File: config.mk
export PLATFORM = asap7
export DESIGN_NAME = lmfe_win_seq
export DESIGN_NICKNAME = d
export VERILOG_FILES = /design/src/rtl/lmfe_pkg.sv /design/src/rtl/lmfe_win_addr.sv /design/src/rtl/lmfe_win_seq.sv
export SDC_FILE = /design/constraint.sdc
export NUM_CORES = 1
export LEC_CHECK = 0
export BUFFER_PORTS_ARGS = -buffer_cell BUFx2_ASAP7_75t_R
export CORE_MARGIN = 2
export CORE_UTILIZATION = 50
export CORNER = TC
export DETAILED_ROUTE_END_ITERATION = 6
export PLACE_DENSITY = 0.68
export SYNTH_ARGS = -nofsm -noshare
export SYNTH_HDL_FRONTEND = slang
export SYNTH_SLANG_ARGS = --single-unit
export TNS_END_PERCENT = 10
File: constraint.sdc
# times in ps, capacitances in fF
create_clock -name clk -period 760 [get_ports clk]
set_input_delay 76 -clock clk [delete_from_list [all_inputs] [get_ports clk]]
set_output_delay 76 -clock clk [all_outputs]
set_load 2 [all_outputs]
File: src/rtl/lmfe_pkg.sv
// Shared types and constants for the lmfe window sequencer.
// FSM state enum, window geometry, pad/empty values, coordinate type.
package lmfe_pkg;

  localparam int WIN_K = 7;
  localparam int WIN_R = 3;
  localparam int WIN_N = 49;

  localparam logic [7:0] PAD_VAL   = 8'h00;
  localparam logic [7:0] EMPTY_VAL = 8'hFF;

  // Drain cycles after the last FLUSH step, minus one
  localparam logic [1:0] DRAIN_LAST = 2'd2;

  typedef enum logic [2:0] {
    ST_IDLE,
    ST_FILL,
    ST_SHR,
    ST_SHL,
    ST_SHD,
    ST_FLUSH,
    ST_DRAIN,
    ST_DONE
  } state_t;

  typedef logic signed [15:0] crd_t;

endpackage

File: src/rtl/lmfe_win_addr.sv
// Window step counters and pixel address generation for lmfe_win_seq.
// Ports: clk, RST, i_st (FSM state); o_addr_i/o_addr_d, o_pad_i/o_pad_d,
// o_last (window end step), o_cen/o_codd/o_cend/o_rlast (new centre info).
module lmfe_win_addr
  import lmfe_pkg::*;
#(
  parameter int IMG_W = 128,
  parameter int IMG_H = 128,
  parameter int AW    = 14
) (
  input  logic          clk,
  input  logic          RST,
  input  state_t        i_st,
  output logic [AW-1:0] o_addr_i,
  output logic [AW-1:0] o_addr_d,
  output logic          o_pad_i,
  output logic          o_pad_d,
  output logic          o_last,
  output logic [AW-1:0] o_cen,
  output logic          o_codd,
  output logic          o_cend,
  output logic          o_rlast
);

  localparam logic [2:0] K_LAST = 3'(WIN_K - 1);

  logic [2:0] r_a;
  logic [2:0] r_b;
  crd_t       r_row;
  crd_t       r_col;

  int   w_row, w_col, w_oa, w_ob;
  int   w_iy, w_ix, w_dy, w_dx;
  int   w_nrow, w_ncol;
  logic w_step, w_full, w_pi, w_pd;

  function automatic logic f_out(int y, int x);
    return (y < 0) || (y >= IMG_H) || (x < 0) || (x >= IMG_W);
  endfunction

  function automatic logic [AW-1:0] f_addr(int y, int x);
    return AW'(y * IMG_W + x);
  endfunction

  always_comb begin
    w_row  = int'(r_row);
    w_col  = int'(r_col);
    w_oa   = int'(r_a) - WIN_R;
    w_ob   = int'(r_b) - WIN_R;
    w_full = (i_st == ST_FILL) || (i_st == ST_FLUSH);
    w_step = 1'b1;
    w_iy   = 0;
    w_ix   = 0;
    w_dy   = 0;
    w_dx   = 0;
    unique case (i_st)
      ST_FILL, ST_FLUSH: begin
        w_iy = w_row + w_oa;
        w_ix = w_col + w_ob;
        w_dy = w_iy;
        w_dx = w_ix;
      end
      ST_SHR: begin
        w_iy = w_row + w_ob;
        w_dy = w_iy;
        w_ix = w_col + WIN_R + 1;
        w_dx = w_col - WIN_R;
      end
      ST_SHL: begin
        w_iy = w_row + w_ob;
        w_dy = w_iy;
        w_ix = w_col - WIN_R - 1;
        w_dx = w_col + WIN_R;
      end
      ST_SHD: begin
        w_iy = w_row + WIN_R + 1;
        w_dy = w_row - WIN_R;
        w_ix = w_col + w_ob;
        w_dx = w_ix;
      end
      default: w_step = 1'b0;
    endcase
    w_nrow = w_row + ((i_st == ST_SHD) ? 1 : 0);
    w_ncol = w_col + ((i_st == ST_SHR) ? 1 : 0)
                   - ((i_st == ST_SHL) ? 1 : 0);
  end

  assign w_pi     = w_step && f_out(w_iy, w_ix);
  assign w_pd     = w_step && f_out(w_dy, w_dx);
  assign o_pad_i  = w_pi;
  assign o_pad_d  = w_pd;
  assign o_addr_i = (w_step && !w_pi) ? f_addr(w_iy, w_ix) : '0;
  assign o_addr_d = (w_step && !w_pd) ? f_addr(w_dy, w_dx) : '0;

  assign o_last  = w_step && (r_b == K_LAST)
                   && (!w_full || (r_a == K_LAST));
  assign o_cen   = f_addr(w_nrow, w_ncol);
  assign o_codd  = w_nrow[0];
  assign o_cend  = o_codd ? (w_ncol == 0) : (w_ncol == IMG_W - 1);
  assign o_rlast = (w_nrow == IMG_H - 1);

  always_ff @(posedge clk or posedge RST) begin
    if (RST) begin
      r_a   <= '0;
      r_b   <= '0;
      r_row <= '0;
      r_col <= '0;
    end else if (!w_step) begin
      r_a   <= '0;
      r_b   <= '0;
      r_row <= '0;
      r_col <= '0;
    end else begin
      if (r_b == K_LAST) begin
        r_b <= '0;
        if (w_full)
          r_a <= (r_a == K_LAST) ? '0 : r_a + 3'd1;
      end else begin
        r_b <= r_b + 3'd1;
      end
      if (o_last) begin
        r_row <= crd_t'(w_nrow);
        r_col <= crd_t'(w_ncol);
      end
    end
  end

endmodule

File: src/rtl/lmfe_win_seq.sv
// Serpentine 7x7 window sequencer feeding the lmfe_med49 median core.
// Ports: clk, RST, START/BUSY/DONE, ROM IADDR_*/IDATA_*, core INS/DEL/SEN, result OWEN/OADDR.
module lmfe_win_seq
  import lmfe_pkg::*;
#(
  parameter int IMG_W = 128,
  parameter int IMG_H = 128,
  parameter int AW    = 14
) (
  input  logic          clk,
  input  logic          RST,
  input  logic          START,
  output logic          BUSY,
  output logic          DONE,
  output logic [AW-1:0] IADDR_I,
  output logic [AW-1:0] IADDR_D,
  input  logic [7:0]    IDATA_I,
  input  logic [7:0]    IDATA_D,
  output logic [7:0]    INS,
  output logic [7:0]    DEL,
  output logic          SEN,
  output logic          OWEN,
  output logic [AW-1:0] OADDR
);

  state_t     r_st;
  state_t     w_nx;
  logic [1:0] r_drn;

  logic          w_pi, w_pd, w_last;
  logic          w_codd, w_cend, w_rlast;
  logic [AW-1:0] w_cen;
  logic          w_step, w_eow;
  logic [7:0]    w_ins, w_del;

  logic          r_v1, r_pi1, r_pd1, r_fi1, r_fd1, r_e1;
  logic [AW-1:0] r_c1;
  logic          r_e2;
  logic [AW-1:0] r_c2;

  lmfe_win_addr #(
    .IMG_W (IMG_W),
    .IMG_H (IMG_H),
    .AW    (AW)
  ) u_addr (
    .clk      (clk),
    .RST      (RST),
    .i_st     (r_st),
    .o_addr_i (IADDR_I),
    .o_addr_d (IADDR_D),
    .o_pad_i  (w_pi),
    .o_pad_d  (w_pd),
    .o_last   (w_last),
    .o_cen    (w_cen),
    .o_codd   (w_codd),
    .o_cend   (w_cend),
    .o_rlast  (w_rlast)
  );

  always_ff @(posedge clk or posedge RST) begin
    if (RST) r_st <= ST_IDLE;
    else     r_st <= w_nx;
  end

  always_comb begin
    w_nx = r_st;
    unique case (r_st)
      ST_IDLE: if (START) w_nx = ST_FILL;
      ST_FILL, ST_SHR, ST_SHL: begin
        if (w_last) begin
          if (!w_cend)       w_nx = w_codd ? ST_SHL : ST_SHR;
          else if (!w_rlast) w_nx = ST_SHD;
          else               w_nx = ST_FLUSH;
        end
      end
      // A row change always reverses the horizontal direction
      ST_SHD:   if (w_last) w_nx = w_codd ? ST_SHL : ST_SHR;
      ST_FLUSH: if (w_last) w_nx = ST_DRAIN;
      ST_DRAIN: if (r_drn == DRAIN_LAST) w_nx = ST_DONE;
      ST_DONE:  w_nx = ST_IDLE;
      default:  w_nx = ST_IDLE;
    endcase
  end

  always_ff @(posedge clk or posedge RST) begin
    if (RST)                 r_drn <= '0;
    else if (r_st == ST_DRAIN) r_drn <= r_drn + 2'd1;
    else                     r_drn <= '0;
  end

  assign BUSY   = (r_st != ST_IDLE) && (r_st != ST_DONE);
  assign DONE   = (r_st == ST_DONE);
  assign w_step = r_st inside {ST_FILL, ST_SHR, ST_SHL, ST_SHD, ST_FLUSH};
  // FLUSH completes no new window, so it never raises OWEN
  assign w_eow  = w_last && (r_st != ST_FLUSH);

  always_ff @(posedge clk or posedge RST) begin
    if (RST) begin
      r_v1  <= 1'b0;
      r_pi1 <= 1'b0;
      r_pd1 <= 1'b0;
      r_fi1 <= 1'b0;
      r_fd1 <= 1'b0;
      r_e1  <= 1'b0;
      r_c1  <= '0;
    end else begin
      r_v1  <= w_step;
      r_pi1 <= w_pi;
      r_pd1 <= w_pd;
      r_fi1 <= (r_st == ST_FLUSH);
      r_fd1 <= (r_st == ST_FILL);
      r_e1  <= w_eow;
      r_c1  <= w_cen;
    end
  end

  assign w_ins = r_fi1 ? EMPTY_VAL : (r_pi1 ? PAD_VAL : IDATA_I);
  assign w_del = r_fd1 ? EMPTY_VAL : (r_pd1 ? PAD_VAL : IDATA_D);

  always_ff @(posedge clk or posedge RST) begin
    if (RST) begin
      INS   <= EMPTY_VAL;
      DEL   <= EMPTY_VAL;
      SEN   <= 1'b1;
      r_e2  <= 1'b0;
      r_c2  <= '0;
      OWEN  <= 1'b0;
      OADDR <= '0;
    end else begin
      SEN <= !r_v1;
      if (r_v1) begin
        INS <= w_ins;
        DEL <= w_del;
      end
      r_e2 <= r_v1 && r_e1;
      r_c2 <= r_c1;
      OWEN <= r_e2;
      if (r_e2) OADDR <= r_c2;
    end
  end

endmodule

=== Word level (Yosys, flattened, before mapping) ===
Index checks and enable logic that the tools add are counted.

* Add/subtract/negate cells: 21
* Magnitude comparators: 8
* Eq/ne operators: 22
* Mux-type cells: 35
* Reductions and logical operators: 32

{| class="wikitable"
|+ Operator list
! kind !! count
|-
| one-hot mux 32 bit (3 select lines) || 4
|-
| greater-or-equal comparator 32 x 9 -> 1 bit, second input constant || 4
|-
| less-than comparator 32 x 1 -> 1 bit, second input constant || 4
|-
| adder 32 x 2 -> 32 bit, second input constant || 2
|-
| == test 32 x 8 -> 1 bit, second input constant || 2
|-
| 2-to-1 mux 16 bit || 4
|-
| adder 16 x 4 -> 17 bit || 3
|-
| adder 14 bit || 3
|-
| 2-to-1 mux 3 bit || 12
|-
| adder 16 x 2 -> 17 bit || 2
|-
| adder 16 x 3 -> 17 bit, second input constant || 2
|-
| subtractor 16 x 3 -> 17 bit, second input constant || 2
|-
| logical NOT 32 bit || 1
|-
| 2-to-1 mux 8 bit || 4
|-
| subtractor 32 x 2 -> 32 bit || 1
|-
| subtractor 32 x 2 -> 32 bit, second input constant || 1
|-
| 2-to-1 mux 14 bit || 2
|-
| == test 3 bit, second input constant || 6
|-
| one-hot mux 3 bit (6 select lines) || 1
|-
| != test 2 bit, second input constant || 8
|-
| logical AND 1 bit || 9
|-
| logical OR 1 bit || 8
|-
| subtractor 3 x 2 -> 4 bit, second input constant || 2
|-
| 2-to-1 mux 1 bit || 7
|-
| 16 further kinds || 24
|}

* Register bits after elaboration: 110
* Input port bits: 19
* Output and inout port bits: 62
* Logic and storage cells: 138

=== Depth between registers and ports, before layout ===
Gate-level depths: netlist of run 1.

* Depth in word-level cells: 11
* Depth in mapped cells: 21
* Gate-level depth less buffers: 20

=== Modules after synthesis ===
Synthesis of run 1 repeated with hierarchy kept, for this count alone.

* Cell total of the unflattened synthesis: 1,434
* Area total of the unflattened synthesis: 179.407 um2

{| class="wikitable"
|+ By module, submodules not included
! module !! instances !! cells an instance !! area each (um2) !! sequential area each (um2)
|-
| lmfe_win_addr || 1 || 1,185 || 138.335 || 14.405
|-
| lmfe_win_seq || 1 || 249 || 41.072 || 27.294
|}

=== Worst setup path after synthesis of run 1 ===
OpenSTA, ideal clock, no wires.

* Path type: register -> output
* Start: reg u_addr.r_b[0]
* End: out IADDR_I[13]
* Data arrival time: 685.8 ps
* Required time: 684.0 ps
* Slack: -1.8 ps
* Stages on the path, launching flop included: 22
* Path buffers: 1
* Cells stage by stage: DFFASRHQNx1 > BUFx2 > XOR2x2 > INVx1 > FAx1 > INVx1 > FAx1 > INVx1 > AND5x1 > OR3x1 > AO21x1 > NAND2x1 > AO21x1 > NAND2x1 > FAx1 > INVx1 > FAx1 > FAx1 > MAJx2 > MAJx2 > XNOR2x2 > AND3x2

* Word-level cells in the longest chain between the ends: 11
* Elaborated cells on any way between the ends: 17
* Classes of those cells: add/sub: 4; order compare: 4; mux: 3; reduce/logical: 6

{| class="wikitable"
|+ RTL lines
! item !! RTL line !! text
|-
| start: declaration || lmfe_win_addr.sv:28 || <nowiki>logic [2:0] r_b;</nowiki>
|-
| start signal: assignment || lmfe_win_addr.sv:119 || <nowiki>r_b <= r_b + 3'd1;</nowiki>
|-
| subtractor 3 x 2 -> 4 bit (*) || lmfe_win_addr.sv:49 || <nowiki>w_ob = int'(r_b) - WIN_R;</nowiki>
|-
| adder 16 x 4 -> 17 bit || lmfe_win_addr.sv:64, lmfe_win_addr.sv:70 ||
|-
| one-hot mux 32 bit (3 select lines) || lmfe_win_addr.sv:56 || <nowiki>unique case (i_st)</nowiki>
|-
| less-than comparator 32 x 1 -> 1 bit / greater-or-equal comparator 32 x 9 -> 1 bit (equally long branches) || lmfe_win_addr.sv:38 || <nowiki>return (y < 0) || (y >= IMG_H) || (x < 0) || (x >= IMG_W);</nowiki>
|-
| logical OR 1 bit (3 in series) || lmfe_win_addr.sv:38 ||
|-
| logical AND 1 bit || lmfe_win_addr.sv:88 || <nowiki>assign w_pi = w_step && f_out(w_iy, w_ix);</nowiki>
|-
| logical NOT 1 bit || lmfe_win_addr.sv:92 || <nowiki>assign o_addr_i = (w_step && !w_pi) ? f_addr(w_iy, w_ix) : '0;</nowiki>
|-
| logical AND 1 bit || lmfe_win_addr.sv:92 ||
|-
| 2-to-1 mux 14 bit (*) || lmfe_win_addr.sv:92 ||
|-
| end: declaration || lmfe_win_seq.sv:15 || <nowiki>output logic [AW-1:0] IADDR_I,</nowiki>
|}

Mark *: on every way between the ends. The rest lies on a longest branch, timed or not.

=== Worst setup path in the final report of run 1 ===
* Start: reg u_addr.r_b[0]
* End: out IADDR_D[6]

* Word-level cells in the longest chain between the ends: 11
* Elaborated cells on any way between the ends: 17
* Classes of those cells: add/sub: 4; order compare: 4; mux: 3; reduce/logical: 6

{| class="wikitable"
|+ RTL lines
! item !! RTL line !! text
|-
| subtractor 3 x 2 -> 4 bit (*) || lmfe_win_addr.sv:49 ||
|-
| adder 16 x 4 -> 17 bit || lmfe_win_addr.sv:64, lmfe_win_addr.sv:70 ||
|-
| one-hot mux 32 bit (3 select lines) || lmfe_win_addr.sv:56 ||
|-
| less-than comparator 32 x 1 -> 1 bit / greater-or-equal comparator 32 x 9 -> 1 bit (equally long branches) || lmfe_win_addr.sv:38 ||
|-
| logical OR 1 bit (3 in series) || lmfe_win_addr.sv:38 ||
|-
| logical AND 1 bit || lmfe_win_addr.sv:89 || <nowiki>assign w_pd = w_step && f_out(w_dy, w_dx);</nowiki>
|-
| logical NOT 1 bit || lmfe_win_addr.sv:93 || <nowiki>assign o_addr_d = (w_step && !w_pd) ? f_addr(w_dy, w_dx) : '0;</nowiki>
|-
| logical AND 1 bit || lmfe_win_addr.sv:93 ||
|-
| 2-to-1 mux 14 bit (*) || lmfe_win_addr.sv:93 ||
|-
| end: declaration || lmfe_win_seq.sv:16 || <nowiki>output logic [AW-1:0] IADDR_D,</nowiki>
|}

Marked as above.

==> results of run 1 <==
-- report_power, final --
group	switching [mW]	leakage (nW)	internal, mW
Sequential	0.000913	17.1	0.106
Combinational	0.0100	173	0.00447
Clock	0.0601	2.02	0.0315
Total	0.0711	192	0.142
-- flip-flops by register name, summed over array words and instances (netlist names), 2 cells and up --
| register | count |
|---|---|
| OADDR | 14 |
| u_addr.r_col | 16 |
| u_addr.r_a | 3 |
| r_c2 | 14 |
| INS | 8 |
| r_c1 | 14 |
| r_drn | 2 |
| u_addr.r_b | 3 |
| r_st | 3 |
| DEL | 8 |
| u_addr.r_row | 16 |
-- final timing paths --
check / start / end / slack (ps) / cells past startpoint
max: u_addr.r_b[0] / IADDR_D[6] / -8 / 17
min: RST / r_c2[0] / 31 / 2
max reg2reg: r_st[0] / r_c1[13] / 120 / 19
min reg2reg: r_c1[13] / r_c2[13] / 42 / 1
max in group asynchronous: RST / u_addr.r_row[5] / 554 / 3
min in group clk: r_c1[13] / r_c2[13] / 42 / 1
-- routing by layer --
layer	GRT usage [%]	wire length (um)
M6	0	8
M7	0	0
M5	1.82	99
M3	20.4	2140
M2	24.7	1640
M4	3.46	616
-- cell families after synthesis --
family / after synthesis
and+or+nand+nor: 494
AOI/OAI and AO/OA: 355
buffers and inverters: 250
adders and majority gates: 19
xor gates and xnor gates: 138
other: 1
DFF: 110
-- cell type report --
cell class	instances	area [sq um]	share of cell area, %
clock buffers	11	1.17	0.636
clock inverters	5	0.729	0.397
inverters	133	5.89	3.21
multi-input cells	1006	114	62.1
flip-flops and latches	110	41.7	22.7
well taps	134	3.91	2.13
tie cells	110	4.81	2.62
repair buffers	138	11.3	6.15
-- stage by stage --
step	worst slack, ps	area [sq um]	cells	setup TNS, ps
6_report	-7.94	183	1647	-62.2
5_1_grt	-26.2	183	1647	-524
4_1_cts	-10.3	183	1646	-10.3
3_5_place_dp	36.8	180	1624	0
3_3_place_gp	41.6	180	1624	0
2_1_floorplan	1.39	175	1476	0
-- Yosys cell counts (11+ instances only) --
| master | number |
|---|---|
| NOR2x1 | 48 |
| BUFx3 | 11 |
| XNOR2x2 | 117 |
| AND4x1 | 43 |
| AO221x1 | 16 |
| OA21x2 | 78 |
| NAND2x1 | 99 |
| OR5x1 | 11 |
| XOR2x2 | 19 |
| OAI21x1 | 25 |
| DFFASRHQNx1 | 110 |
| FAx1 | 16 |
| AO21x1 | 98 |
| INVx1 | 132 |
| OR2x2 | 38 |
| AND3x1 | 70 |
| OR4x1 | 33 |
| OA211x2 | 45 |
| BUFx2 | 97 |
| AOI21x1 | 17 |
| AND2x2 | 46 |
| AO32x1 | 21 |
| OR3x1 | 64 |
| AND5x1 | 12 |
-- what timing repair did --
action / in CTS / in global routing
gates resized for setup: 10 / 3
setup buffers: 6 / 1
endpoints found under the setup margin: 28 / 28
pin swaps: 12 / 14
==> flow_summary_export.csv, run 1 <==
group,metric,value,unit
routing,drtIter0Drc,458,
setup_path,endpoint_kind,"output port",
yosys,ys_top_cells_by_area,"DFFASRHQNx1 (24%), XNOR2x2 (11%), NAND2x1 (5.1%), AO21x1 (5.0%), OA21x2 (4.7%)",
setup_path,crit_fanout,14,
setup_path,cp_slowest_stage_delay,73,ps
yosys,netlist_area,171,sq um
layout,drive_above_1_share,36.0,%
setup_path,critPathKind,"flop to output port",
timing,finalHoldViolations,0,
yosys,avgSynthCellArea,0.125,sq um
layout,diodes,0,
floorplanning,die_area,505,sq um
routing,ant_nets,0,
setup_path,worst_path_max_delay_cell,"DFFASRHQNx1",
setup_path,worstSetupStartpointType,"flop",
layout,layout_commonest_cell,"INVx1",
layout,fillers,1801,
grt,grt_usage,10.4,%
outcome,status,"finished, violations left",
clock_tree,clkTransAtPathRegs,34,ps
floorplanning,die_h,22.5,um
timing,setup_viol,17,
power,power.total,0.213,mW
floorplanning,rows,67,
grt,overflow,0,
setup_path,worstPathCellList,"XOR2x2 > INVx2 > FAx1 > INVx2 > FAx1 > BUFx3 > BUFx3 > AND4x1 > AND5x1 > AO21x1 > XNOR2x2 > AO222x2 > OR4x1 > OR3x1 > NOR2x2 > OA211x2 > BUFx2",
yosys,yosys.area_share.adder,2.15,%
layout,nets,1543,
clock_tree,clock_sinks,110,
timing,drv_slew,0,
layout,area_delta_synth_final,7.52,%
yosys,yosysWarnings,1,
setup_path,worstPathArrival,692,ps
setup_path,path_buf_inv,5,
yosys,ys_ff_latch,110,
floorplanning,num_io_pins,81,
timing,fin_hold_ws,30.9,ps
routing,vias_per_cell,8.43,
grt,grt_pass1_vias,11800,
clock_tree,cts_made_buffers,9,
grt,grt_pass1_wl,6740,um
yosys,synthArstFlopShare,100,%
clock_tree,cts_hold_buffers,0,
yosys,synth_xor_area_share,13.0,%
floorplanning,core_area,333,sq um
timing,period_needed,768,ps
timing,slew_headroom,27.1,%
run,max_cap_viol_count,0,
clock_tree,clk_path_buf_depth,2,
timing,fin_skew,6.69,ps
yosys,synth-simple-area-share,27.5,%
setup_path,worstPathRequired,684,ps
hold_path,hold_class,"input port to asynchronous set/reset pin",
clock_tree,htreeDepth,3,
routing,wire_per_inst,2.74,um
placed_design,finalWeightedCongestion,0.643,
grt,grt_max_degree,59,
setup_path,path_delay_family,"simple AND/OR/NAND/NOR gates",
yosys,synth_comb_area_leader,"simple AND/OR/NAND/NOR gates",
yosys,synth-compound-area-share,24.0,%
routing,drt_wl_total,4510,um
power,power_density,1160,nW/um^2
placed_design,io_buffers,80,
outcome,violations,"negative setup slack",
placed_design,hpwlAfterDp,3470,um
clock_tree,clock_latency,71,ps
yosys,ys.flop_type,"DFFASRHQNx1",
routing,vias,13900,
layout,final_util,55.1,%
routing,drc,0,
yosys,synth.distinct_cells,49,
power,peakVddDrop,748,uV
timing,tightestPinTransition,233,ps
clock_tree,root_buffer,"BUFx4",
timing,rsz0062_at_grt,"yes",
floorplanning,fp.dieW,22.5,um
floorplanning,start_util,51.2,%
yosys,synthCells,1367,
clock_tree,cts_tree,"done",
yosys,synth_top_area_cell,"DFFASRHQNx1",
timing,period_share,101,%
yosys,yosysTopAreaCellShare,24.4,%
routing,first_pass_iters,4,
timing,fmax,1300,MHz
layout,layout_common_cells,"INVx1 (129), XNOR2x2 (117), DFFASRHQNx1 (110), TIEHIx1 (110), NAND2x1 (99)",
power,power.leakage,192,nW
timing,setup_ws,-7.94,ps
yosys,synth_seq_area_share,24.4,%
(Power assumes the default switching activity.)
==> run 2: changes to the inputs <==
--- a/config.mk
+++ b/config.mk
@@ -9,6 +9,7 @@
 export CORE_MARGIN = 2
 export CORE_UTILIZATION = 50
 export CORNER = TC
+export CTS_BUF_LIST = BUFx8_ASAP7_75t_R
 export DETAILED_ROUTE_END_ITERATION = 6
 export PLACE_DENSITY = 0.68
 export SYNTH_ARGS = -nofsm -noshare
==> flow_summary_export.csv, run 2 (synthesis results as in run 1) <==
group,metric,value,unit
routing,vias,13900,
clock_tree,cts_made_buffers,9,
timing,setup_viol,0,
grt,overflow,0,
grt,grt_usage,10.3,%
setup_path,endpoint_kind,"output port",
setup_path,crit_fanout,14,
layout,fillers,1789,
placed_design,hpwlAfterDp,3470,um
timing,rsz0062_at_grt,"yes",
power,peakVddDrop,967,uV
routing,m2Wirelength,1620,um
routing,ant_nets,0,
grt,grt_pass1_wl,6720,um
layout,area_delta_synth_final,7.89,%
routing,wire_per_inst,2.73,um
layout,diodes,0,
timing,fin_hold_ws,40.7,ps
placed_design,finalWeightedCongestion,0.643,
clock_tree,clock_latency,60,ps
floorplanning,rows,67,
timing,finalHoldViolations,0,
clock_tree,clk_path_buf_depth,2,
routing,drc,0,
placed_design,io_buffers,80,
run,max_cap_viol_count,0,
layout,nets,1543,
power,power.leakage,193,nW
timing,drv_slew,0,
floorplanning,start_util,51.2,%
setup_path,worstPathArrival,673,ps
clock_tree,cts_hold_buffers,0,
routing,drtIter0Drc,424,
routing,wl_m4,640,um
power,power_density,1270,nW/um^2
timing,period_needed,749,ps
timing,period_share,98.5,%
floorplanning,die_area,505,sq um
layout,final_cell_area,184,sq um
layout,fin_cells,1647,
floorplanning,core_area,333,sq um
placed_design,dp_cells,1624,
timing,slew_headroom,27.2,%
floorplanning,num_io_pins,81,
timing,fmax,1340,MHz
hold_path,hold_class,"input port to asynchronous set/reset pin",
grt,grt_max_degree,59,
layout,regArea,41.7,sq um
floorplanning,fp.dieW,22.5,um
clock_tree,root_buffer,"BUFx8",
timing,fin_skew,5.85,ps
setup_path,worstSetupStartpointType,"flop",
setup_path,worstPathRequired,684,ps
routing,dr_wl_m3,2140,um
clock_tree,clock_sinks,110,
layout,layout_common_cells,"INVx1 (130), XNOR2x2 (117), DFFASRHQNx1 (110), TIEHIx1 (110)",
layout,drive_above_1_share,36.0,%
layout,top_regs,"u_addr.r_col: 16 flops, u_addr.r_row: 16 flops",
clock_tree,cts_tree,"done",
layout,multiInputGateArea,114,sq um
routing,first_pass_iters,5,
floorplanning,die_h,22.5,um
timing,tightestPinTransition,233,ps
grt,grt_pass1_vias,11800,
layout,layout_commonest_cell,"INVx1",
placed_design,placed_cell_area,180,sq um
routing,drt_wl_total,4500,um
clock_tree,htreeDepth,3,
outcome,status,"complete, no violations",
setup_path,critPathKind,"flop to output port",
clock_tree,clkTransAtPathRegs,22,ps
routing,vias_per_cell,8.44,
==> run 2: final timing paths <==
kind	startpoint	to	slack, ps	cells past startpoint
worst min-delay path	RST	r_c2[1]	41	2
worst max register to register	r_st[0]	r_c1[13]	125	19
worst max-delay path	u_addr.r_b[0]	IADDR_D[4]	11	17
worst min register to register	r_c1[2]	r_c2[2]	43	1
min in group clk	r_c1[2]	r_c2[2]	43	1
max in group asynchronous	RST	OADDR[5]	544	3
==> run 2: repair_timing <==
action,CTS,global route
setup buffers,6,1
resized for setup,5,9
endpoints found under the setup margin,28,28
pin swaps,10,13
==> run 2: per-layer routing <==
layer | vias to the layer above | track usage, % | part of all wire [%]
M6 | 0 | 0 | 0
M4 | 83 | 3.35 | 14
M1 | 4925 | - | -
M5 | 2 | 1.85 | 2.2
M7 | - | 0 | 0
M3 | 1210 | 20.3 | 48
M2 | 7676 | 24.7 | 36
==> run 2: report_power, final <==
| group | switching [mW] | leakage [nW] | internal [mW] | total (mW) |
|---|---|---|---|---|
| logic | 0.0100 | 173 | 0.00447 | 0.0147 |
| clock network | 0.0619 | 3.05 | 0.0493 | 0.111 |
| registers | 0.000913 | 17.1 | 0.107 | 0.108 |
==> run 2: area by class of cell <==
cell class | instances | share of cell area (%)
Clock inverter | 6 | 0.420
Tie cell | 110 | 2.61
Clock buffer | 10 | 0.951
Multi-Input combinational cell | 1006 | 61.9
Inverter | 133 | 3.20
Tap cell | 134 | 2.12
Sequential cell | 110 | 22.7
Timing Repair Buffer | 138 | 6.10
==> run 2: critical path, cell delays in order, from the launching register on <==
cell	delay [ps]
DFFASRHQNx1	69
XOR2x2	43
INVx2	9
FAx1	31
INVx2	19
FAx1	32
BUFx3	30
BUFx3	19
AND4x1	31
AND5x1	42
AO21x1	19
XNOR2x2	37
AO222x2	48
OR4x1	39
OR3x1	39
NOR2x2	39
AND3x4	39
BUFx2	21
==> run 2: per-stage QoR <==
stage	total power, mW	setup WS [ps]	util [%]	TNS, ps
CTS	0.235	0.154	55.1	0
global route	0.241	-7.18	55.2	-12.2
finish	0.233	11.1	55.2	0
global placement	0.125	41.6	54.1	0
detailed placement	0.125	36.8	54.1	0
floorplan	0.121	1.39	-	0
==> run 3: changes to the inputs <==
--- a/config.mk
+++ b/config.mk
@@ -6,12 +6,14 @@
 export NUM_CORES = 1
 export LEC_CHECK = 0
 export BUFFER_PORTS_ARGS = -buffer_cell BUFx2_ASAP7_75t_R
+export CELL_PAD_IN_SITES_DETAIL_PLACEMENT = 0
+export CELL_PAD_IN_SITES_GLOBAL_PLACEMENT = 2
 export CORE_MARGIN = 2
-export CORE_UTILIZATION = 50
+export CORE_UTILIZATION = 45
 export CORNER = TC
 export CTS_BUF_LIST = BUFx8_ASAP7_75t_R
 export DETAILED_ROUTE_END_ITERATION = 6
-export PLACE_DENSITY = 0.68
+export PLACE_DENSITY = 0.86
 export SYNTH_ARGS = -nofsm -noshare
 export SYNTH_HDL_FRONTEND = slang
 export SYNTH_SLANG_ARGS = --single-unit
==> constraint.sdc (replaced) <==
# times in ps, capacitances in fF
create_clock -name clk -period 880 [get_ports clk]
set_input_delay 88 -clock clk [delete_from_list [all_inputs] [get_ports clk]]
set_output_delay 88 -clock clk [all_outputs]
set_load 2 [all_outputs]
==> flow_summary_export.csv, run 3 (synthesis results as in run 1) <==
group,metric,value,unit
placed_design,placed_cell_area,179,sq um
clock_tree,clock_latency,59,ps
timing,finalHoldViolations,0,
outcome,status,"complete, no violations",
layout,drive_above_1_share,34.6,%
floorplanning,core_area,372,sq um
setup_path,timing.rr.start,"r_st[2]",
routing,vias_per_cell,8.31,
timing,drv_slew,0,
hold_path,whs_path_depth,1,
power,power_density,1130,nW/um^2
floorplanning,rows,71,
clock_tree,cts_made_buffers,9,
layout,nets,1515,
clock_tree,cts_tree,"done",
setup_path,timing.rr.end,"r_c1[13]",
clock_tree,clk_path_buf_depth,2,
layout,layout_common_cells,"INVx1 (131), XNOR2x2 (117), DFFASRHQNx1 (110), TIEHIx1 (110), NAND2x1 (99)",
setup_path,ff2ff_path_depth,19,
placed_design,io_buffers,80,
clock_tree,cts_hold_buffers,0,
timing,rsz0062_at_grt,"no",
routing,ant_nets,0,
setup_path,worstSetupStartpointType,"flop",
setup_path,endpoint_kind,"output port",
routing,drc,0,
layout,final_cell_area,181,sq um
grt,overflow,0,
timing,tightestPinTransition,257,ps
timing,period_needed,856,ps
routing,drtIter0Drc,377,
clock_tree,postCtsResizedCells,0,
timing,tns,0,ps
floorplanning,fp.dieW,23.5,um
routing,wire_per_inst,2.84,um
setup_path,crit_fanout,6,
clock_tree,htreeDepth,3,
setup_path,worstPathArrival,768,ps
power,power.leakage,186,nW
floorplanning,num_io_pins,81,
floorplanning,start_util,45.9,%
setup_path,ff2ff_setup_slack,203,ps
clock_tree,clock_sinks,110,
timing,fin_skew,5.57,ps
grt,grt_max_degree,111,
grt,grt_usage,9.71,%
hold_path,hold_class,"flop to flop",
layout,top_regs,"u_addr.r_col: 16 flops, u_addr.r_row: 16 flops",
timing,slew_headroom,19.6,%
routing,vias,13500,
hold_path,min_from,"r_c1[2]",
clock_tree,root_buffer,"BUFx8",
grt,grt_pass1_vias,11400,
timing,setup_ws,24.1,ps
timing,period_share,97.3,%
timing,setup_viol,0,
grt,grt_pass1_wl,6850,um
clock_tree,clkTransAtPathRegs,22,ps
floorplanning,die_h,23.5,um
floorplanning,die_area,551,sq um
setup_path,worstPathRequired,792,ps
run,max_cap_viol_count,0,
layout,layout_commonest_cell,"INVx1",
placed_design,finalWeightedCongestion,0.624,
layout,diodes,0,
layout,area_delta_synth_final,6.31,%
routing,drt_wl_total,4620,um
setup_path,critPathKind,"flop to output port",
routing,first_pass_iters,5,
placed_design,dp_slack,92.2,ps
timing,fmax,1170,MHz
placed_design,hpwlAfterDp,3490,um
power,peakVddDrop,655,uV
layout,final_util,48.8,%
hold_path,min_to,"r_c2[2]",
[run 3: cell types whose count changed in the layout (fill, tap and decap cells not counted), moves of 2 or more]
cell and change:
BUFx6f -2, INVx2 -2, BUFx2 +2, BUFx3 -27
[run 3: per-stage QoR]
stage | hold WS, ps | instances | power [mW]
after floorplan | 44.0 | 1476 | 0.105
after global placement | 46.8 | 1609 | 0.108
after detailed placement | 47.0 | 1609 | 0.108
after CTS | 43.1 | 1625 | 0.206
after global routing | 44.2 | 1627 | 0.211
final | 43.8 | 1627 | 0.204
[run 3: cell type report]
type                            count  area (sq um)
Multi-Input combinational cell   1006           114
Inverter                          133          5.86
Sequential cell                   110          41.7
Fill cell                        2069           190
Tie cell                          110          4.81
Tap cell                          142          4.14
Clock buffer                       10          1.75
Clock inverter                      6         0.816
Timing Repair Buffer              110          8.51
[run 3: critical path, stage by stage, from the launching register on]
cell,delay [ps]
DFFASRHQNx1,65
XOR2x2,46
INVx1,16
FAx1,31
INVx1,36
FAx1,52
INVx1,44
AND5x1,39
OR3x1,31
AO21x1,30
NAND2x1,18
AO21x1,24
NAND2x1,14
FAx1,22
INVx1,17
FAx1,31
FAx1,43
MAJx2,40
MAJx2,28
XNOR2x2,29
AND3x2,27
BUFx2,22
[run 3: where the power goes]
group | switching [mW] | internal (mW)
Clock | 0.0551 | 0.0433
Combinational | 0.00854 | 0.00393
Sequential | 0.000796 | 0.0921
[run 3: worst max path at each step]
stage | endpoint | slack, ps | start
floorplan | IADDR_I[13] | 106 | u_addr.r_b[0]
global placement | IADDR_I[13] | 100 | u_addr.r_b[0]
detailed placement | IADDR_I[13] | 92 | u_addr.r_b[0]
CTS | IADDR_I[13] | 22 | u_addr.r_b[1]
global route | IADDR_I[13] | 1 | u_addr.r_b[0]
finish | IADDR_I[13] | 24 | u_addr.r_b[0]
[run 3: layer usage]
| layer | vias up | global-route usage, % | wire, um |
|---|---|---|---|
| M1 | 4869 | - | - |
| M6 | 0 | 0 | 0 |
| M2 | 7568 | 24.2 | 1800 |
| M3 | 1014 | 18.9 | 2190 |
| M4 | 68 | 2.69 | 548 |
| M5 | 0 | 1.40 | 74 |
| M7 | - | 0 | 0 |
[run 3: timing repair]
action,in CTS,in global routing
setup buffers,0,2
endpoints found under the hold margin,0,0
setup endpoints to repair,0,1
